$ cat config.mk
export PLATFORM = ihp-sg13g2
export DESIGN_NAME = uart_tx_arbiter_flat
export DESIGN_NICKNAME = d
export VERILOG_FILES = /design/src/rtl/uart_tx_arbiter_if.sv /design/src/rtl/uart_tx_arbiter.sv /design/src/flat_wrapper.sv
export SDC_FILE = /design/constraint.sdc
export NUM_CORES = 1
export LEC_CHECK = 0
export ABC_AREA = 1
export BUFFER_PORTS_ARGS = -buffer_cell sg13g2_buf_2
export CORE_ASPECT_RATIO = 0.6
export CORE_UTILIZATION = 59
export DETAILED_ROUTE_END_ITERATION = 12
export PLACE_DENSITY = 0.95
export SYNTH_ARGS = -nofsm -noshare
export SYNTH_HDL_FRONTEND = slang
export SYNTH_SLANG_ARGS = --single-unit
export TNS_END_PERCENT = 50
$ cat constraint.sdc
create_clock -name clk -period 2.94 [get_ports clk]
set_input_delay 0.441 -clock clk [delete_from_list [all_inputs] [get_ports clk]]
set_output_delay 0.441 -clock clk [all_outputs]
set_load 0.01 [all_outputs]
$ cat src/rtl/uart_tx_arbiter_if.sv
// Purpose: bundles the four-requester arbiter handshake and the UART transmitter side.
// Latency: none, this file only declares wires.
// Backpressure: requests stay pending while req stays high; ack/done are the completion pulses.
interface uart_tx_arbiter_if #(
    parameter int DBITS = 8
);
    logic [3:0]         req;
    logic [4*DBITS-1:0] data_in;
    logic [3:0]         ack;
    logic [3:0]         done;
    logic               tx_start;
    logic [DBITS-1:0]   tx_din;
    logic               tx_done;
    logic               busy;
    logic [1:0]         owner;
    logic               timeout_err;

    // Requester / transmitter side.
    modport master (
        output req, data_in, tx_done,
        input  ack, done, tx_start, tx_din, busy, owner, timeout_err
    );

    // Arbiter side.
    modport slave (
        input  req, data_in, tx_done,
        output ack, done, tx_start, tx_din, busy, owner, timeout_err
    );
endinterface

$ cat src/rtl/uart_tx_arbiter.sv
// Purpose: round-robin arbiter sharing one UART transmitter among four requesters.
// Latency: ack/tx_start one cycle after the grant edge; done one cycle after tx_done.
// Backpressure: one transfer at a time; a request stays pending while req is held, and the transfer is aborted after TIMEOUT cycles without tx_done.
module uart_tx_arbiter #(
    parameter int DBITS   = 8,
    parameter int TIMEOUT = 4096
) (
    input  logic             clk,
    input  logic             rst,
    uart_tx_arbiter_if.slave bus
);
    localparam logic [1:0] ST_IDLE  = 2'd0;
    localparam logic [1:0] ST_START = 2'd1;
    localparam logic [1:0] ST_WAIT  = 2'd2;
    localparam logic [1:0] ST_DONE  = 2'd3;

    localparam logic [15:0] CNT_LAST = 16'(TIMEOUT - 1);

    logic [1:0]       r_state;
    logic [1:0]       r_ptr;
    logic [15:0]      r_cnt;
    logic [1:0]       r_owner;
    logic [DBITS-1:0] r_tx_din;
    logic             r_tx_start;
    logic [3:0]       r_ack;
    logic [3:0]       r_done;
    logic             r_busy;
    logic             r_timeout_err;

    logic             w_win_vld;
    logic [1:0]       w_win_idx;
    logic [1:0]       w_cand;

    // Pick the first requester after the last-served one; walk backwards so the
    // nearest candidate (ptr+1) overwrites the farther ones.
    always_comb begin
        w_win_vld = 1'b0;
        w_win_idx = 2'd0;
        w_cand    = 2'd0;
        for (int k = 4; k >= 1; k--) begin
            w_cand = r_ptr + 2'(k);
            if (bus.req[w_cand]) begin
                w_win_vld = 1'b1;
                w_win_idx = w_cand;
            end
        end
    end

    // Main FSM; pulses default low each cycle so they last exactly one cycle.
    always_ff @(posedge clk or negedge rst) begin
        if (!rst) begin
            r_state       <= ST_IDLE;
            r_ptr         <= 2'd3;
            r_cnt         <= 16'd0;
            r_owner       <= 2'd0;
            r_tx_din      <= '0;
            r_tx_start    <= 1'b0;
            r_ack         <= 4'd0;
            r_done        <= 4'd0;
            r_busy        <= 1'b0;
            r_timeout_err <= 1'b0;
        end else begin
            r_tx_start    <= 1'b0;
            r_ack         <= 4'd0;
            r_done        <= 4'd0;
            r_timeout_err <= 1'b0;
            case (r_state)
                ST_IDLE: begin
                    if (w_win_vld) begin
                        r_state    <= ST_START;
                        r_owner    <= w_win_idx;
                        r_tx_din   <= bus.data_in[w_win_idx*DBITS +: DBITS];
                        r_tx_start <= 1'b1;
                        r_ack      <= 4'b0001 << w_win_idx;
                        r_busy     <= 1'b1;
                    end
                end
                ST_START: begin
                    // tx_done is deliberately not looked at here.
                    r_state <= ST_WAIT;
                    r_cnt   <= 16'd0;
                end
                ST_WAIT: begin
                    if (bus.tx_done) begin
                        r_state <= ST_DONE;
                        r_done  <= 4'b0001 << r_owner;
                        r_ptr   <= r_owner;
                    end else if (r_cnt == CNT_LAST) begin
                        r_state       <= ST_IDLE;
                        r_timeout_err <= 1'b1;
                        r_ptr         <= r_owner;
                        r_busy        <= 1'b0;
                    end else begin
                        r_cnt <= r_cnt + 16'd1;
                    end
                end
                default: begin
                    r_state <= ST_IDLE;
                    r_busy  <= 1'b0;
                end
            endcase
        end
    end

    assign bus.tx_start    = r_tx_start;
    assign bus.tx_din      = r_tx_din;
    assign bus.ack         = r_ack;
    assign bus.done        = r_done;
    assign bus.busy        = r_busy;
    assign bus.owner       = r_owner;
    assign bus.timeout_err = r_timeout_err;
endmodule
$ cat src/flat_wrapper.sv
// flat-port wrapper written by rule: the top's interface ports become plain ports
module uart_tx_arbiter_flat 
#(
    parameter int DBITS   = 8,
    parameter int TIMEOUT = 4096
)
  (clk, rst, bus_req, bus_data_in, bus_tx_done, bus_ack, bus_done, bus_tx_start, bus_tx_din, bus_busy, bus_owner, bus_timeout_err);
  uart_tx_arbiter_if #(.DBITS(DBITS)) bus_i ();
  input  logic clk;
  input  logic rst;
  input wire logic [$bits(bus_i.req)-1:0] bus_req;
  input wire logic [$bits(bus_i.data_in)-1:0] bus_data_in;
  input wire logic [$bits(bus_i.tx_done)-1:0] bus_tx_done;
  output wire logic [$bits(bus_i.ack)-1:0] bus_ack;
  output wire logic [$bits(bus_i.done)-1:0] bus_done;
  output wire logic [$bits(bus_i.tx_start)-1:0] bus_tx_start;
  output wire logic [$bits(bus_i.tx_din)-1:0] bus_tx_din;
  output wire logic [$bits(bus_i.busy)-1:0] bus_busy;
  output wire logic [$bits(bus_i.owner)-1:0] bus_owner;
  output wire logic [$bits(bus_i.timeout_err)-1:0] bus_timeout_err;
  assign bus_i.req = bus_req;
  assign bus_i.data_in = bus_data_in;
  assign bus_i.tx_done = bus_tx_done;
  assign bus_ack = bus_i.ack;
  assign bus_done = bus_i.done;
  assign bus_tx_start = bus_i.tx_start;
  assign bus_tx_din = bus_i.tx_din;
  assign bus_busy = bus_i.busy;
  assign bus_owner = bus_i.owner;
  assign bus_timeout_err = bus_i.timeout_err;
  uart_tx_arbiter #(.DBITS(DBITS), .TIMEOUT(TIMEOUT)) u_core (.clk(clk), .rst(rst), .bus(bus_i));
endmodule
After elaboration in Yosys (flattened, before gate mapping)
Cells that the tools add are included.
W data, S select, Z words.
{ "op_classes": {"add_sub_neg": 4, "order_cmp": 4, "eq_ne": 8, "shift": 3, "n_mux": 38, "bitwise_logic": 1, "reduce_logical": 8} }
{ "ops": {"columns": ["cell", "count"], "rows": [
  ["$mux W16", 2],
  ["$pmux W16 S2", 1],
  ["$shiftx A32 B6 Y8", 1],
  ["$mux W2", 9],
  ["$add A16 B1 Y16 const B", 1],
  ["$eq A16 B12 Y1 const B", 1],
  ["$mux W1", 16],
  ["$mux W4", 4],
  ["$lt A2 B3 Y1 const B", 4],
  ["$bmux W1 S2", 4],
  ["$shl A1 B2 Y4 const A", 2],
  ["$pmux W2 S3", 1],
  ["$reduce_and A2 Y1", 3],
  ["$add A2 B2 Y2 const B", 2],
  ["$ne A2 B1 Y1 const B", 2],
  ["$ne A2 B2 Y1 const B", 2],
  ["$reduce_and A4 Y1", 1],
  ["$reduce_bool A2 Y1", 2],
  ["$ne A3 B2 Y1 const B", 1],
  ["$pmux W1 S3", 1],
  ["$reduce_and A3 Y1", 1],
  ["$add A2 B1 Y2 const B", 1],
  ["$eq A2 B1 Y1 const B", 1],
  ["$eq A2 B2 Y1 const B", 1],
  ["other kinds (2)", 2]
]} }
{ "word_totals": {"reg_bits": 41, "input_bits": 39, "output_inout_bits": 21} }

Depth between registers and ports, before layout
Gate-level depths: netlist of run 1.
{ "depth": {"word_depth": 9, "mapped_depth": 15, "mapped_depth_nobuf": 13} }

Worst setup path before layout of run 1
No wires, ideal clock.
{ "synth_timing": {"path_type": "input port to flip-flop", "from": "input bus_req[1]", "to": "register u_core.r_tx_din[0] (netlist: u_core.bus.tx_din[0])", "setup_ps": 123, "arrival_time_ps": 1182, "slack_ps": 1635, "path_stages": 12, "path_buffers": 1, "path_cell_list": "nand2_1 > nand2_2 > inv_2 > nor2_1 > nor2_2 > nand2_1 > nand2_1 > nand2_2 > buf_4 > nand2b_1 > nand3_1 > a21oi_1"} }
{ "synth_via": {"elab_chain_cells": 7} }
{ "synth_rtl": {"columns": ["element", "line_no", "rtl"], "rows": [
  ["start, declared", "flat_wrapper.sv:11", "input wire logic [$bits(bus_i.req)-1:0] bus_req;"],
  ["$bmux W1 S2", "uart_tx_arbiter.sv:42", "if (bus.req[w_cand]) begin"],
  ["$mux W1 (not written as such)", "uart_tx_arbiter.sv:42", null],
  ["$mux W2 / $mux W1 (equally long branches) (4 in series)", "uart_tx_arbiter.sv:42", null],
  ["$shiftx A32 B6 Y8 / $reduce_and A2 Y1 (equally long branches)", null, null],
  ["end signal, assigned", "uart_tx_arbiter.sv:72", "r_tx_din <= bus.data_in[w_win_idx*DBITS +: DBITS];"],
  ["end, declared", "uart_tx_arbiter.sv:23", "logic [DBITS-1:0] r_tx_din;"]
]} }
Several ways; a longest one is shown, not always the timed one. The select of a mux whose other input is x is not followed.
A chain may end at the register's enable or synchronous reset.

Worst setup path in the final report of run 1
{ "layout_timing": {"from": "register u_core.r_ptr[0]", "to": "register u_core.r_tx_din[1] (netlist: u_core.bus.tx_din[1])"} }
{ "layout_via": {"elab_chain_cells": 7} }
{ "layout_rtl": {"columns": ["element", "line_no", "rtl"], "rows": [
  ["start, declared", "uart_tx_arbiter.sv:20", "logic [1:0] r_ptr;"],
  ["start signal, assigned", "uart_tx_arbiter.sv:87", "r_ptr <= r_owner;"],
  ["start signal, assigned", "uart_tx_arbiter.sv:91", "r_ptr <= r_owner;"],
  ["$add A2 B2 Y2 / $bmux W1 S2 (equally long branches)", "uart_tx_arbiter.sv:41, uart_tx_arbiter.sv:42", null],
  ["$bmux W1 S2 / $mux W1 (equally long branches)", "uart_tx_arbiter.sv:42", null],
  ["$mux W1 (not written as such) / $mux W2 (equally long branches)", "uart_tx_arbiter.sv:42", null],
  ["$mux W2 / $mux W1 (equally long branches) (3 in series)", "uart_tx_arbiter.sv:42", null],
  ["$shiftx A32 B6 Y8 / $reduce_and A2 Y1 (equally long branches)", null, null]
]} }
Several ways; a longest one is shown, not always the timed one. The select of a mux whose other input is x is not followed.

==> metrics.csv, run 1 <==
stage,metric,value,unit
timing,Fmax,566.0,MHz
route,vias,2251,
critical_path,Startpoint Class,flop,
timing,Worst Skew,0.007433,ns
critical_path,Crit Path Max Fanout,8,
route,first drt pass iteration count,4,
die,n_taps,0,
global_routing,Metal4 GRT Util,0.001377,
power,Net Switching,0.8585,mW
clock_tree,Num CTS Buffers,9,
timing,"Hold Vio Cnt, Final",0,
timing,total negative slack,0,ns
clock_tree,H-tree Lvls,3,
die,Die Span Y,100.4,microns
global_routing,grt Metal3 use,0.1380,
route,Detail Route Antenna Nets,0,
yosys,most frequent cells after synthesis,"52 x nand2_1, 46 x nor2_1, 41 x dfrbpq_1",
power,Max VDD drop,7.612,mV
critical_path,Crit path max-delay family,simple AND/OR/NAND/NOR gates,
placement,routability cong.,0.5906,
timing,PnR worst setup slack,1.173,ns
yosys,Yosys Warn Count,1,
yosys,most frequent cell after synthesis,nand2_1,
global_routing,GR Util All Layers,0.08397,
yosys,compound-cell area share of the yosys netlist,0.08024,
power,Internal,1.467,mW
yosys,Yosys top cell area share,0.4776,
yosys,Yosys top cell by area,dfrbpq_1,
timing,fin crit share,0.6009,
flow_run,maximum capacitance violations,0,
global_routing,vias in the first global route,2320,
critical_path,critical path's most frequent cell,nand2_1,
clock_tree,post-CTS setup buffer count,0,
power,clock network power share,0.109,
route,Routed WL,8.484,mm
route,vias per inst,5.832,
timing,max-fanout violation count,0,
timing,Worst slew margin,0.9027,
yosys,simple-gate share of the synthesized area,0.3680,
global_routing,total gr overflow,0,
cells_and_area,n_diodes,0,
yosys,largest family of logic cells by synthesized area,simple AND/OR/NAND/NOR gates,
cells_and_area,share of layout cells above drive strength 1,0.2280,
yosys,multiplexer share of the synthesized area,0,
clock_tree,"Hold-fix buffers, CTS",0,
cells_and_area,Final nets,420,
timing,RSZ-0062 raised after global routing,no,
die,IO Count,60,
route,drc violations,0,
die,Die Footprint,0.01446,sq mm
yosys,synthesized flop and latch total,41,
yosys,Mean Syn Cell Area,14.02,sq um
critical_path,crit path capture type,flop,
placement,dpl hpwl,6.814,mm
route,WL/cell,21.98,microns
yosys,area share of xor/xnor cells in the synthesized design,0.006903,
global_routing,Top Usage Layer GRT,Metal2,
cells_and_area,P&R area growth vs syn,17.34,%
yosys,"Top FF cell, synth",dfrbpq_1,
clock_tree,cts repair resizes,0,
min_path,worst hold path class,reg2reg,
power,Sw Ratio,0.3691,
yosys,register area share after synthesis,0.4776,
status,status,"finished, final reports clean",
clock_tree,clock slew at reported path FFs,0.05,ns
global_routing,Metal2 Use GR,0.2083,
die,Initial Util,0.6410,
global_routing,largest net degree at the start of global routing,9,
critical_path,CP Buf/Inv Count,2,
timing,Max Transition Viols Final,0,
clock_tree,root buffer cell,buf_4,
placement,# port buffers,59,
power,Sequential Power Share,0.445,
critical_path,CP required,3.05,ns
critical_path,Max stage delay on crit path,0.23,ns
yosys,library cells used by synthesis,25,
critical_path,Worst EP arrival,1.87,ns
yosys,Mapped Area,0.004206,sq mm
global_routing,first-pass GRT wire length,13.74,mm
die,DIE WIDTH,144,microns
critical_path,Reg2Reg Setup Slack,1.17,ns
timing,Setup-failing EPs final,0,
die,Site Rows,16,
clock_tree,Skew-Pair Late Insertion Delay,0.23,ns
clock_tree,TritonCTS clock tree,built,
critical_path,worst path cell trace,"buf_1, xor2_1, nor2_1, nor2_2, nand2_1, nand2_1, nand2_1, buf_1, nor2_1, nand2_1, nor2b_1, a21oi_1",
cells_and_area,Filler cells,282,
timing,Final Critical Period,1.767,ns
power,Tot Pwr,2.326,mW
die,Core Area,0.006561,sq mm
yosys,Syn Nets,339,
global_routing,antenna violations before repair,0,
clock_tree,clock buffer depth,2,
placement,pre-CTS setup slack,1.190,ns
timing,Worst Max-Slew Pin Slew,0.2441,ns
clock_tree,CTS sink cnt,41,
route,number of DRC markers in iteration 0,176,
yosys,top post-synthesis cells by area,"dfrbpq_1 48%, nand2_1 9.0%, nor2_1 7.9%, nand3_1 6.7%, nand2b_1 4.3%",
power,PwrDens,471.2,mW/mm^2
critical_path,slowest CP cell,buf_1,
yosys,Cells after Synth,300,
critical_path,crit path kind,reg2reg,
power,Pleak,133.9,nW
power,Comb pwr share,0.446,
-- path summary, 6_finish.rpt --
path                       depth (start not counted)                 from                    to
max                                               12      u_core.r_ptr[0]  u_core.bus.tx_din[1]
min                                                1  u_core.bus.owner[0]    u_core.bus.done[0]
max reg2reg                                       12      u_core.r_ptr[0]  u_core.bus.tx_din[1]
min reg2reg                                        1  u_core.bus.owner[0]    u_core.bus.done[0]
max in group asynchronous                          4                  rst    u_core.bus.done[2]
min in group asynchronous                          1                  rst  u_core.bus.tx_din[1]
-- kinds of logic (layout without fill, tap and decap cells) --
| logic type | count (synthesis) | in the layout |
|---|---|---|
| xor+xnor | 2 | 2 |
| simple gates | 186 | 186 |
| buf+inv | 35 | 121 |
| flops | 41 | 41 |
| compound gates | 36 | 36 |
-- registers in the layout, summed over array words and instances, names as in the netlist --
| name | count |
|---|---|
| u_core.r_cnt | 16 |
| u_core.bus.tx_din | 8 |
| u_core.bus.ack | 4 |
| u_core.bus.done | 4 |
| u_core.bus.owner | 2 |
| u_core.r_ptr | 2 |
| u_core.r_state | 2 |
| u_core.bus.busy | 1 |
| u_core.bus.timeout_err | 1 |
| u_core.bus.tx_start | 1 |
-- power by group through the flow --
| stage | logic [mW] | clock network [mW] | registers [mW] |
|---|---|---|---|
| floorplan | 0.743 | 0 | 1.06 |
| global placement | 0.987 | 0 | 1.04 |
| detailed placement | 1.02 | 0 | 1.04 |
| CTS | 1.02 | 0.256 | 1.03 |
| global route | 1.15 | 0.277 | 1.05 |
| finish | 1.04 | 0.254 | 1.03 |
-- layout by cell type (no fill, tap or decap), types with 2 or more instances in the layout --
cell      count
buf_2        59
nand2_1      52
nor2_1       46
dfrbpq_1     41
nand3_1      31
inv_1        29
nand2b_1     20
a21oi_1      19
buf_1        18
o21ai_1      15
nor3_1       12
nor2b_1       9
buf_4         9
nor2_2        6
nand2_2       5
inv_2         4
a21oi_2       2
nand3b_1      2
-- through the flow --
stage | utilization | hold slack, ns | std cells | area, sq um
global placement | 0.7265 | 0.2743 | 370 | 4766
floorplan | - | 0.2618 | 300 | 4206
detailed placement | 0.7265 | 0.2827 | 370 | 4766
finish | 0.7522 | 0.2964 | 386 | 4935
global route | 0.7522 | 0.3153 | 386 | 4935
CTS | 0.7522 | 0.2962 | 386 | 4935
-- final cells by class --
cell class	instances	area (sq um)	area share
timing repair buffer	77	665.9	0.1349
clock inverter	7	38.10	0.007721
sequential	41	2009	0.4070
multi-input combinational	224	1914	0.3879
clock buffer	9	130.6	0.02647
inverter	28	177.8	0.03603
-- worst reg2reg max path: stages (launching register included) --
cell,delay (ns)
dfrbpq_1,0.20
buf_1,0.23
xor2_1,0.21
nor2_1,0.10
nor2_2,0.10
nand2_1,0.09
nand2_1,0.04
nand2_1,0.14
buf_1,0.17
nor2_1,0.14
nand2_1,0.08
nor2b_1,0.08
a21oi_1,0.07
-- metal layers --
metal	share of wire	up-vias	wire length, microns
Metal5	0.00024	-	2
Metal4	0.034	2	292
Metal2	0.49	1025	4160
Metal1	-	1163	-
Metal3	0.47	61	4028
No activity file was read; power rests on OpenSTA's default activity.
==> inputs of run 2 (changes only) <==
ABC_AREA = 0   (was 1)
CORE_UTILIZATION = 49   (was 59)
PLACE_DENSITY = 0.85   (was 0.95)
clock period = 1.47 ns   (was 2.94 ns; I/O delays follow)
==> run 2 against run 1 <==
  * Maximum frequency is 36% higher
  * Clock skew is 0.0011 ns lower
  * Worst hold slack worse by 0.082 ns
  * Global-route usage is 0.91 points lower
  * Cell area is 2.9% lower
  * Total power is 56% higher
  * Combinational power is 4% higher
  * Critical endpoint is now u_core.bus.tx_din[6]
  * Largest cell class unchanged
==> metrics.csv, run 2 <==
stage,metric,value,unit,change
route,first drt pass iteration count,4,,unchanged
status,status,"finished, final reports clean",,unchanged
cells_and_area,"most common cell after layout, fill and taps aside",buf_2,,unchanged
cells_and_area,"commonest non-fill, non-tap cells in the layout","62 x buf_2, 40 x dfrbpq_1, 26 x buf_1",,"was 59 x buf_2, 52 x nand2_1, 46 x nor2_1"
yosys,synthesized flop and latch total,41,,unchanged
route,number of DRC markers in iteration 0,102,,was 176
route,vias,1994,,was 2251
route,WL/cell,26.05,microns,was 21.98 microns
yosys,Yosys top cell area share,0.5055,,was 0.4776
timing,total negative slack,0,ns,unchanged
timing,fin crit share,0.8833,,was 0.6009
min_path,worst hold path class,in2async,,was reg2reg
placement,pre-CTS setup slack,0.08209,ns,was 1.190 ns
yosys,top post-synthesis cells by area,"dfrbpq_1 51%, and3_1 6.1%, a221oi_1 5.8%, nor2_1 4.0%, xor2_1 2.9%",,"was dfrbpq_1 48%, nand2_1 9.0%, nor2_1 7.9%, nand3_1 6.7%, nand2b_1 4.3%"
timing,"Hold Vio Cnt, Final",0,,unchanged
critical_path,Startpoint Class,flop,,unchanged
flow_run,maximum capacitance violations,0,,unchanged
timing,Max Transition Viols Final,0,,unchanged
global_routing,GR Util All Layers,0.07484,,was 0.08397
critical_path,Crit Path Max Fanout,8,,unchanged
yosys,most frequent cell after synthesis,dfrbpq_1,,was nand2_1
die,Initial Util,0.5048,,was 0.6410
timing,Worst Skew,0.006324,ns,was 0.007433 ns
clock_tree,clock buffer depth,2,,unchanged
die,Die Span Y,104.8,microns,was 100.4 microns
global_routing,antenna violations before repair,0,,unchanged
timing,Fin Hold WS,0.2141,ns,was 0.2964 ns
critical_path,Max stage delay on crit path,0.28,ns,was 0.23 ns
yosys,library cells used by synthesis,29,,was 25
timing,Worst slew margin,0.8752,,was 0.9027
yosys,Mapped Area,0.003974,sq mm,was 0.004206 sq mm
critical_path,crit path kind,reg2reg,,unchanged
cells_and_area,n_diodes,0,,unchanged
timing,RSZ-0062 raised after global routing,no,,unchanged
yosys,Syn Nets,269,,was 339
global_routing,total gr overflow,0,,unchanged
die,n_taps,0,,unchanged
timing,Setup-failing EPs final,0,,unchanged
timing,max-fanout violation count,0,,unchanged
timing,PnR worst setup slack,0.1715,ns,was 1.173 ns
clock_tree,CTS sink cnt,41,,unchanged
timing,Final Critical Period,1.298,ns,was 1.767 ns
clock_tree,Skew-Pair Late Insertion Delay,0.23,ns,about the same
critical_path,Worst EP arrival,1.38,ns,was 1.87 ns
die,DIE WIDTH,151.3,microns,was 144 microns
yosys,Cells after Synth,230,,was 300
route,drc violations,0,,unchanged
critical_path,worst path cell trace,"nand2b_1, a21oi_1, o21ai_1, buf_4, a22oi_1, a221oi_1",,"was buf_1, xor2_1, nor2_1, nor2_2, nand2_1, nand2_1, nand2_1, buf_1, nor2_1, nand2_1, nor2b_1, a21oi_1"
cells_and_area,Biggest register,u_core.r_cnt,,unchanged
critical_path,crit path capture type,flop,,unchanged
yosys,Yosys top cell by area,dfrbpq_1,,unchanged
global_routing,vias in the first global route,2158,,was 2320
critical_path,slowest CP cell,o21ai_1,,was buf_1
yosys,"Top FF cell, synth",dfrbpq_1,,unchanged
clock_tree,H-tree Lvls,3,,unchanged
power,Pleak,214.4,nW,was 133.9 nW
power,Tot Pwr,3.626,mW,was 2.326 mW
power,PwrDens,756.4,mW/mm^2,was 471.2 mW/mm^2
timing,Fmax,770.1,MHz,was 566.0 MHz
route,Detail Route Antenna Nets,0,,unchanged
cells_and_area,P&R area growth vs syn,20.64,%,was 17.34%
die,IO Count,60,,unchanged
die,Core Area,0.007871,sq mm,was 0.006561 sq mm
placement,dpl hpwl,6.785,mm,was 6.814 mm
global_routing,largest net degree at the start of global routing,9,,unchanged
route,vias per inst,6.193,,was 5.832
power,Max VDD drop,13.78,mV,was 7.612 mV
yosys,most frequent cells after synthesis,"41 x dfrbpq_1, 22 x nor2_1, 19 x and3_1",,"was 52 x nand2_1, 46 x nor2_1, 41 x dfrbpq_1"
placement,routability cong.,0.4881,,was 0.5906
timing,Worst Max-Slew Pin Slew,0.3130,ns,was 0.2441 ns
die,Die Footprint,0.01584,sq mm,was 0.01446 sq mm
yosys,Mean Syn Cell Area,17.28,sq um,was 14.02 sq um
cells_and_area,Largest register FFs,16,,unchanged
yosys,register area share after synthesis,0.5055,,was 0.4776
route,Routed WL,8.387,mm,was 8.484 mm
yosys,Yosys Warn Count,1,,unchanged
clock_tree,root buffer cell,buf_4,,unchanged
clock_tree,Num CTS Buffers,9,,unchanged
clock_tree,"Hold-fix buffers, CTS",0,,unchanged
cells_and_area,final core utilization,0.6090,,was 0.7522
critical_path,CP required,1.55,ns,was 3.05 ns
clock_tree,clock slew at reported path FFs,0.05,ns,about the same
cells_and_area,share of layout cells above drive strength 1,0.2453,,was 0.2280
die,Site Rows,18,,was 16
cells_and_area,Final nets,356,,was 420
placement,# port buffers,59,,unchanged
global_routing,first-pass GRT wire length,13.56,mm,was 13.74 mm
clock_tree,TritonCTS clock tree,built,,unchanged
run 2: changes by cell type after synthesis, sizes merged, moves of 8 or more:
cell / delta
a221oi: +16
nand2b: -14
inv: -13
a21oi: -15
nand3: -20
and3: +19
nor2: -30
nor3: -8
a22oi: +9
nand2: -47
run 2: logic make-up (layout without fill, tap and decap cells):
| group | count (synthesis) | after routing | share of synthesized area |
|---|---|---|---|
| XOR/XNOR | 9 | 9 | 0.03288 |
| multiplexers | 5 | 5 | 0.02375 |
| AND/OR/NAND/NOR | 102 | 102 | 0.2539 |
| flip-flops | 41 | 41 | 0.5055 |
| AO/OA/AOI/OAI | 44 | 44 | 0.1282 |
| buffers and inverters | 29 | 121 | 0.05571 |
run 2: cell type report:
| type | instances | area (sq um) |
|---|---|---|
| fillers | 431 | 3077 |
| flip-flops and latches | 41 | 2010 |
| multi-input cells | 160 | 1744 |
| repair buffers | 90 | 789.3 |
| clock buffers | 9 | 130.6 |
| inverters | 15 | 81.65 |
| clock inverters | 7 | 38.10 |
run 2: repair_timing:
item                                    CTS  global route
resized for setup                         0             3
endpoints found under the setup margin    0             3
setup buffers                             0             2
run 2: worst max-delay path, delay by kind of cell, from the launching register on:
family	cells	cell delay (ns)
simple gates	1	0.10
compound gates	4	0.61
flops	1	0.23
buf+inv	1	0.21
run 2: metal layers:
layer,vias to the layer above,global-route usage,wire [microns]
Metal5,-,0,0
Metal3,33,0.1261,3978
Metal2,921,0.1811,4302
Metal1,1040,-,-
Metal4,0,0,106
run 2: power by group:
| part | internal, mW | switching (mW) |
|---|---|---|
| combinational | 0.495 | 0.586 |
| clock | 0.239 | 0.263 |
| sequential | 1.91 | 0.137 |
| total | 2.64 | 0.985 |
run 2: final timing paths:
path | startpoint | end | slack, ns | depth (start not counted)
min in group clk | bus_data_in[26] | u_core.bus.tx_din[2] | 0.22 | 3
max in group asynchronous | rst | u_core.bus.tx_din[4] | 0.88 | 3
hold reg to reg | u_core.r_cnt[2] | u_core.r_cnt[2] | 0.31 | 2
setup / recovery | u_core.r_ptr[1] | u_core.bus.tx_din[6] | 0.17 | 6
hold / removal | rst | u_core.bus.done[2] | 0.21 | 1
setup reg to reg | u_core.r_ptr[1] | u_core.bus.tx_din[6] | 0.17 | 6
run 2: metrics by stage:
step           std cells  instance area (sq um)
2_1_floorplan        230                   3974
3_3_place_gp         304                   4600
3_5_place_dp         304                   4600
4_1_cts              320                   4768
5_1_grt              322                   4794
6_report             322                   4794
==> inputs of run 3 (changes only) <==
CORE_UTILIZATION = 58   (was 49)
PLACE_DENSITY = 0.94   (was 0.85)
SLEW_MARGIN = 20   (was unset)
clock period = 1.7 ns   (was 1.47 ns; I/O delays follow)
==> run 3 against run 2 <==
  * Critical path depth fell by 1
  * Total power is 14% lower
  * Count of clock-buffer cells in the layout is the same
  * Via count increased by 2.2%
  * Sequential cell count did not move
  * Utilization is 13 points higher
  * Worst hold slack gained 0.034 ns
  * Non-clock buffer count fell by 5
  * Cell count shrank 1.6%
  * Critical endpoint is now u_core.r_cnt[4]
  * Global-route usage is 1.2 points higher
==> metrics.csv, run 3 (synthesis gave the netlist of run 2 again) <==
stage,metric,value,unit,change
status,status,"finished, final reports clean",,unchanged
critical_path,Reg2Reg Setup Slack,0.29,ns,was 0.17 ns
clock_tree,cts repair resizes,0,,unchanged
critical_path,Max stage delay on crit path,0.38,ns,was 0.28 ns
critical_path,Worst EP arrival,1.52,ns,was 1.38 ns
timing,Setup-failing EPs final,0,,unchanged
critical_path,Crit Path Max Fanout,8,,unchanged
critical_path,crit path kind,reg2reg,,unchanged
timing,Fin Hold WS,0.2482,ns,was 0.2141 ns
global_routing,total gr overflow,0,,unchanged
critical_path,worst r2r src,u_core.r_cnt[0],,was u_core.r_ptr[1]
die,n_taps,0,,unchanged
critical_path,crit path from,u_core.r_cnt[0],,was u_core.r_ptr[1]
clock_tree,CTS sink cnt,41,,unchanged
die,Site Rows,16,,was 18
cells_and_area,share of layout cells above drive strength 1,0.2397,,was 0.2453
placement,routability cong.,0.5031,,was 0.4881
critical_path,worst path cell trace,"nand3_1, nor4_2, a21oi_1, nand2_1, mux2_1",,"was nand2b_1, a21oi_1, o21ai_1, buf_4, a22oi_1, a221oi_1"
cells_and_area,Final nets,351,,was 356
clock_tree,Skew-Pair Late Insertion Delay,0.24,ns,was 0.23 ns
critical_path,end point of the critical path,u_core.r_cnt[4],,was u_core.bus.tx_din[6]
power,Pleak,134.2,nW,was 214.4 nW
critical_path,slowest CP cell,nor4_2,,was o21ai_1
critical_path,worst r2r dst,u_core.r_cnt[4],,was u_core.bus.tx_din[6]
power,Max VDD drop,5.607,mV,was 13.78 mV
global_routing,antenna violations before repair,0,,unchanged
clock_tree,TritonCTS clock tree,built,,unchanged
placement,# port buffers,59,,unchanged
route,Routed WL,8.253,mm,was 8.387 mm
timing,Fmax,711.5,MHz,was 770.1 MHz
clock_tree,root buffer cell,buf_4,,unchanged
critical_path,reg2reg path depth,5,,was 6
critical_path,Startpoint Class,flop,,unchanged
timing,Worst Max-Slew Pin Slew,0.4274,ns,was 0.3130 ns
timing,max-fanout violation count,0,,unchanged
cells_and_area,Biggest register,u_core.r_cnt,,unchanged
power,PwrDens,659.7,mW/mm^2,was 756.4 mW/mm^2
route,Detail Route Antenna Nets,0,,unchanged
cells_and_area,Filler cells,289,,was 431
cells_and_area,Largest register FFs,16,,unchanged
clock_tree,Num CTS Buffers,9,,unchanged
cells_and_area,P&R area growth vs syn,19.59,%,was 20.64%
route,vias per inst,6.426,,was 6.193
die,Initial Util,0.6166,,was 0.5048
timing,fin crit share,0.8267,,was 0.8833
global_routing,largest net degree at the start of global routing,9,,unchanged
die,Die Footprint,0.01406,sq mm,was 0.01584 sq mm
timing,Worst slew margin,0.8296,,was 0.8752
timing,total negative slack,0,ns,unchanged
route,vias,2037,,was 1994
cells_and_area,"most common cell after layout, fill and taps aside",buf_2,,unchanged
timing,Worst Skew,0.008969,ns,was 0.006324 ns
die,Die Span Y,99.12,microns,was 104.8 microns
route,number of DRC markers in iteration 0,138,,was 102
timing,RSZ-0062 raised after global routing,no,,unchanged
timing,"Hold Vio Cnt, Final",0,,unchanged
clock_tree,H-tree Lvls,3,,unchanged
min_path,worst hold path class,in2reg,,was in2async
route,Metal3 Routed Length,3.788,mm,was 3.978 mm
global_routing,vias in the first global route,2096,,was 2158
route,Metal2 WL,4.245,mm,was 4.302 mm
die,DIE WIDTH,141.9,microns,was 151.3 microns
timing,Max Transition Viols Final,0,,unchanged
die,IO Count,60,,unchanged
cells_and_area,"commonest non-fill, non-tap cells in the layout","60 x buf_2, 41 x dfrbpq_1, 23 x buf_1",,"was 62 x buf_2, 40 x dfrbpq_1, 26 x buf_1"
die,Core Area,0.006445,sq mm,was 0.007871 sq mm
route,drc violations,0,,unchanged
clock_tree,post-CTS setup buffer count,0,,unchanged
route,WL/cell,26.03,microns,was 26.05 microns
route,Metal4 WL post-DR,219,microns,was 106 microns
clock_tree,clock buffer depth,2,,unchanged
timing,Final Critical Period,1.405,ns,was 1.298 ns
clock_tree,"Hold-fix buffers, CTS",0,,unchanged
flow_run,maximum capacitance violations,0,,unchanged
critical_path,crit path capture type,flop,,unchanged
cells_and_area,n_diodes,0,,unchanged
critical_path,CP required,1.82,ns,was 1.55 ns
global_routing,GR Util All Layers,0.08661,,was 0.07484
clock_tree,clock slew at reported path FFs,0.05,ns,about the same
global_routing,first-pass GRT wire length,13.52,mm,was 13.56 mm
placement,dpl hpwl,6.624,mm,was 6.785 mm
route,first drt pass iteration count,4,,unchanged
route,top sig layer,Metal4,,unchanged
-- run 3: cell types whose count changed in the layout (fill, tap and decap cells not counted) --
cell	before	now
dfrbpq_2	1	0
buf_1	26	23
buf_2	62	60
dfrbpq_1	40	41
-- run 3: worst max-delay path: cells and delay by family, from the launching register on --
| family | cells | cell delay (ns) |
|---|---|---|
| muxes | 1 | 0.16 |
| and+or+nand+nor | 3 | 0.69 |
| DFF | 1 | 0.22 |
| AOI/OAI and AO/OA | 1 | 0.22 |
-- run 3: final cells by class --
class	count	area [sq um]	area share
Timing Repair Buffer	85	749.3	0.1577
Clock inverter	7	38.10	0.008018
Multi-Input combinational cell	160	1744	0.3669
Clock buffer	9	130.6	0.02749
Inverter	15	81.65	0.01718
Sequential cell	41	2009	0.4227
-- run 3: per-stage QoR --
| step | instances | utilization | setup WS [ns] | power, mW | cell area (sq um) |
|---|---|---|---|---|---|
| finish | 317 | 0.7373 | 0.2945 | 3.135 | 4752 |
| global route | 317 | 0.7373 | 0.1710 | 3.295 | 4752 |
| floorplan | 230 | - | 0.5361 | 2.335 | 3974 |
| detailed placement | 301 | 0.7111 | 0.2311 | 2.705 | 4583 |
| CTS | 317 | 0.7373 | 0.2973 | 3.138 | 4752 |
| global placement | 301 | 0.7111 | 0.2584 | 2.655 | 4583 |
-- run 3: how the worst min path moves through the flow --
stage	startpoint	end	slack (ns)	cells past startpoint
6_report	bus_data_in[30]	u_core.bus.tx_din[6]	0.25	3
5_1_grt	bus_data_in[30]	u_core.bus.tx_din[6]	0.22	3
4_1_cts	bus_data_in[30]	u_core.bus.tx_din[6]	0.24	3
3_5_place_dp	u_core.bus.tx_din[1]	u_core.bus.tx_din[1]	0.29	2
3_3_place_gp	u_core.r_cnt[1]	u_core.r_cnt[1]	0.29	2
2_1_floorplan	u_core.r_cnt[1]	u_core.r_cnt[1]	0.27	2
-- run 3: power by group --
| group | switching (mW) | internal [mW] |
|---|---|---|
| Combinational | 0.509 | 0.428 |
| Clock | 0.230 | 0.207 |
| Sequential | 0.115 | 1.65 |
-- run 3: layer usage --
metal	vias to the layer above	global-route usage
Metal1	1033	-
Metal2	949	0.2123
Metal3	55	0.1429
Metal4	0	0
Metal5	-	0
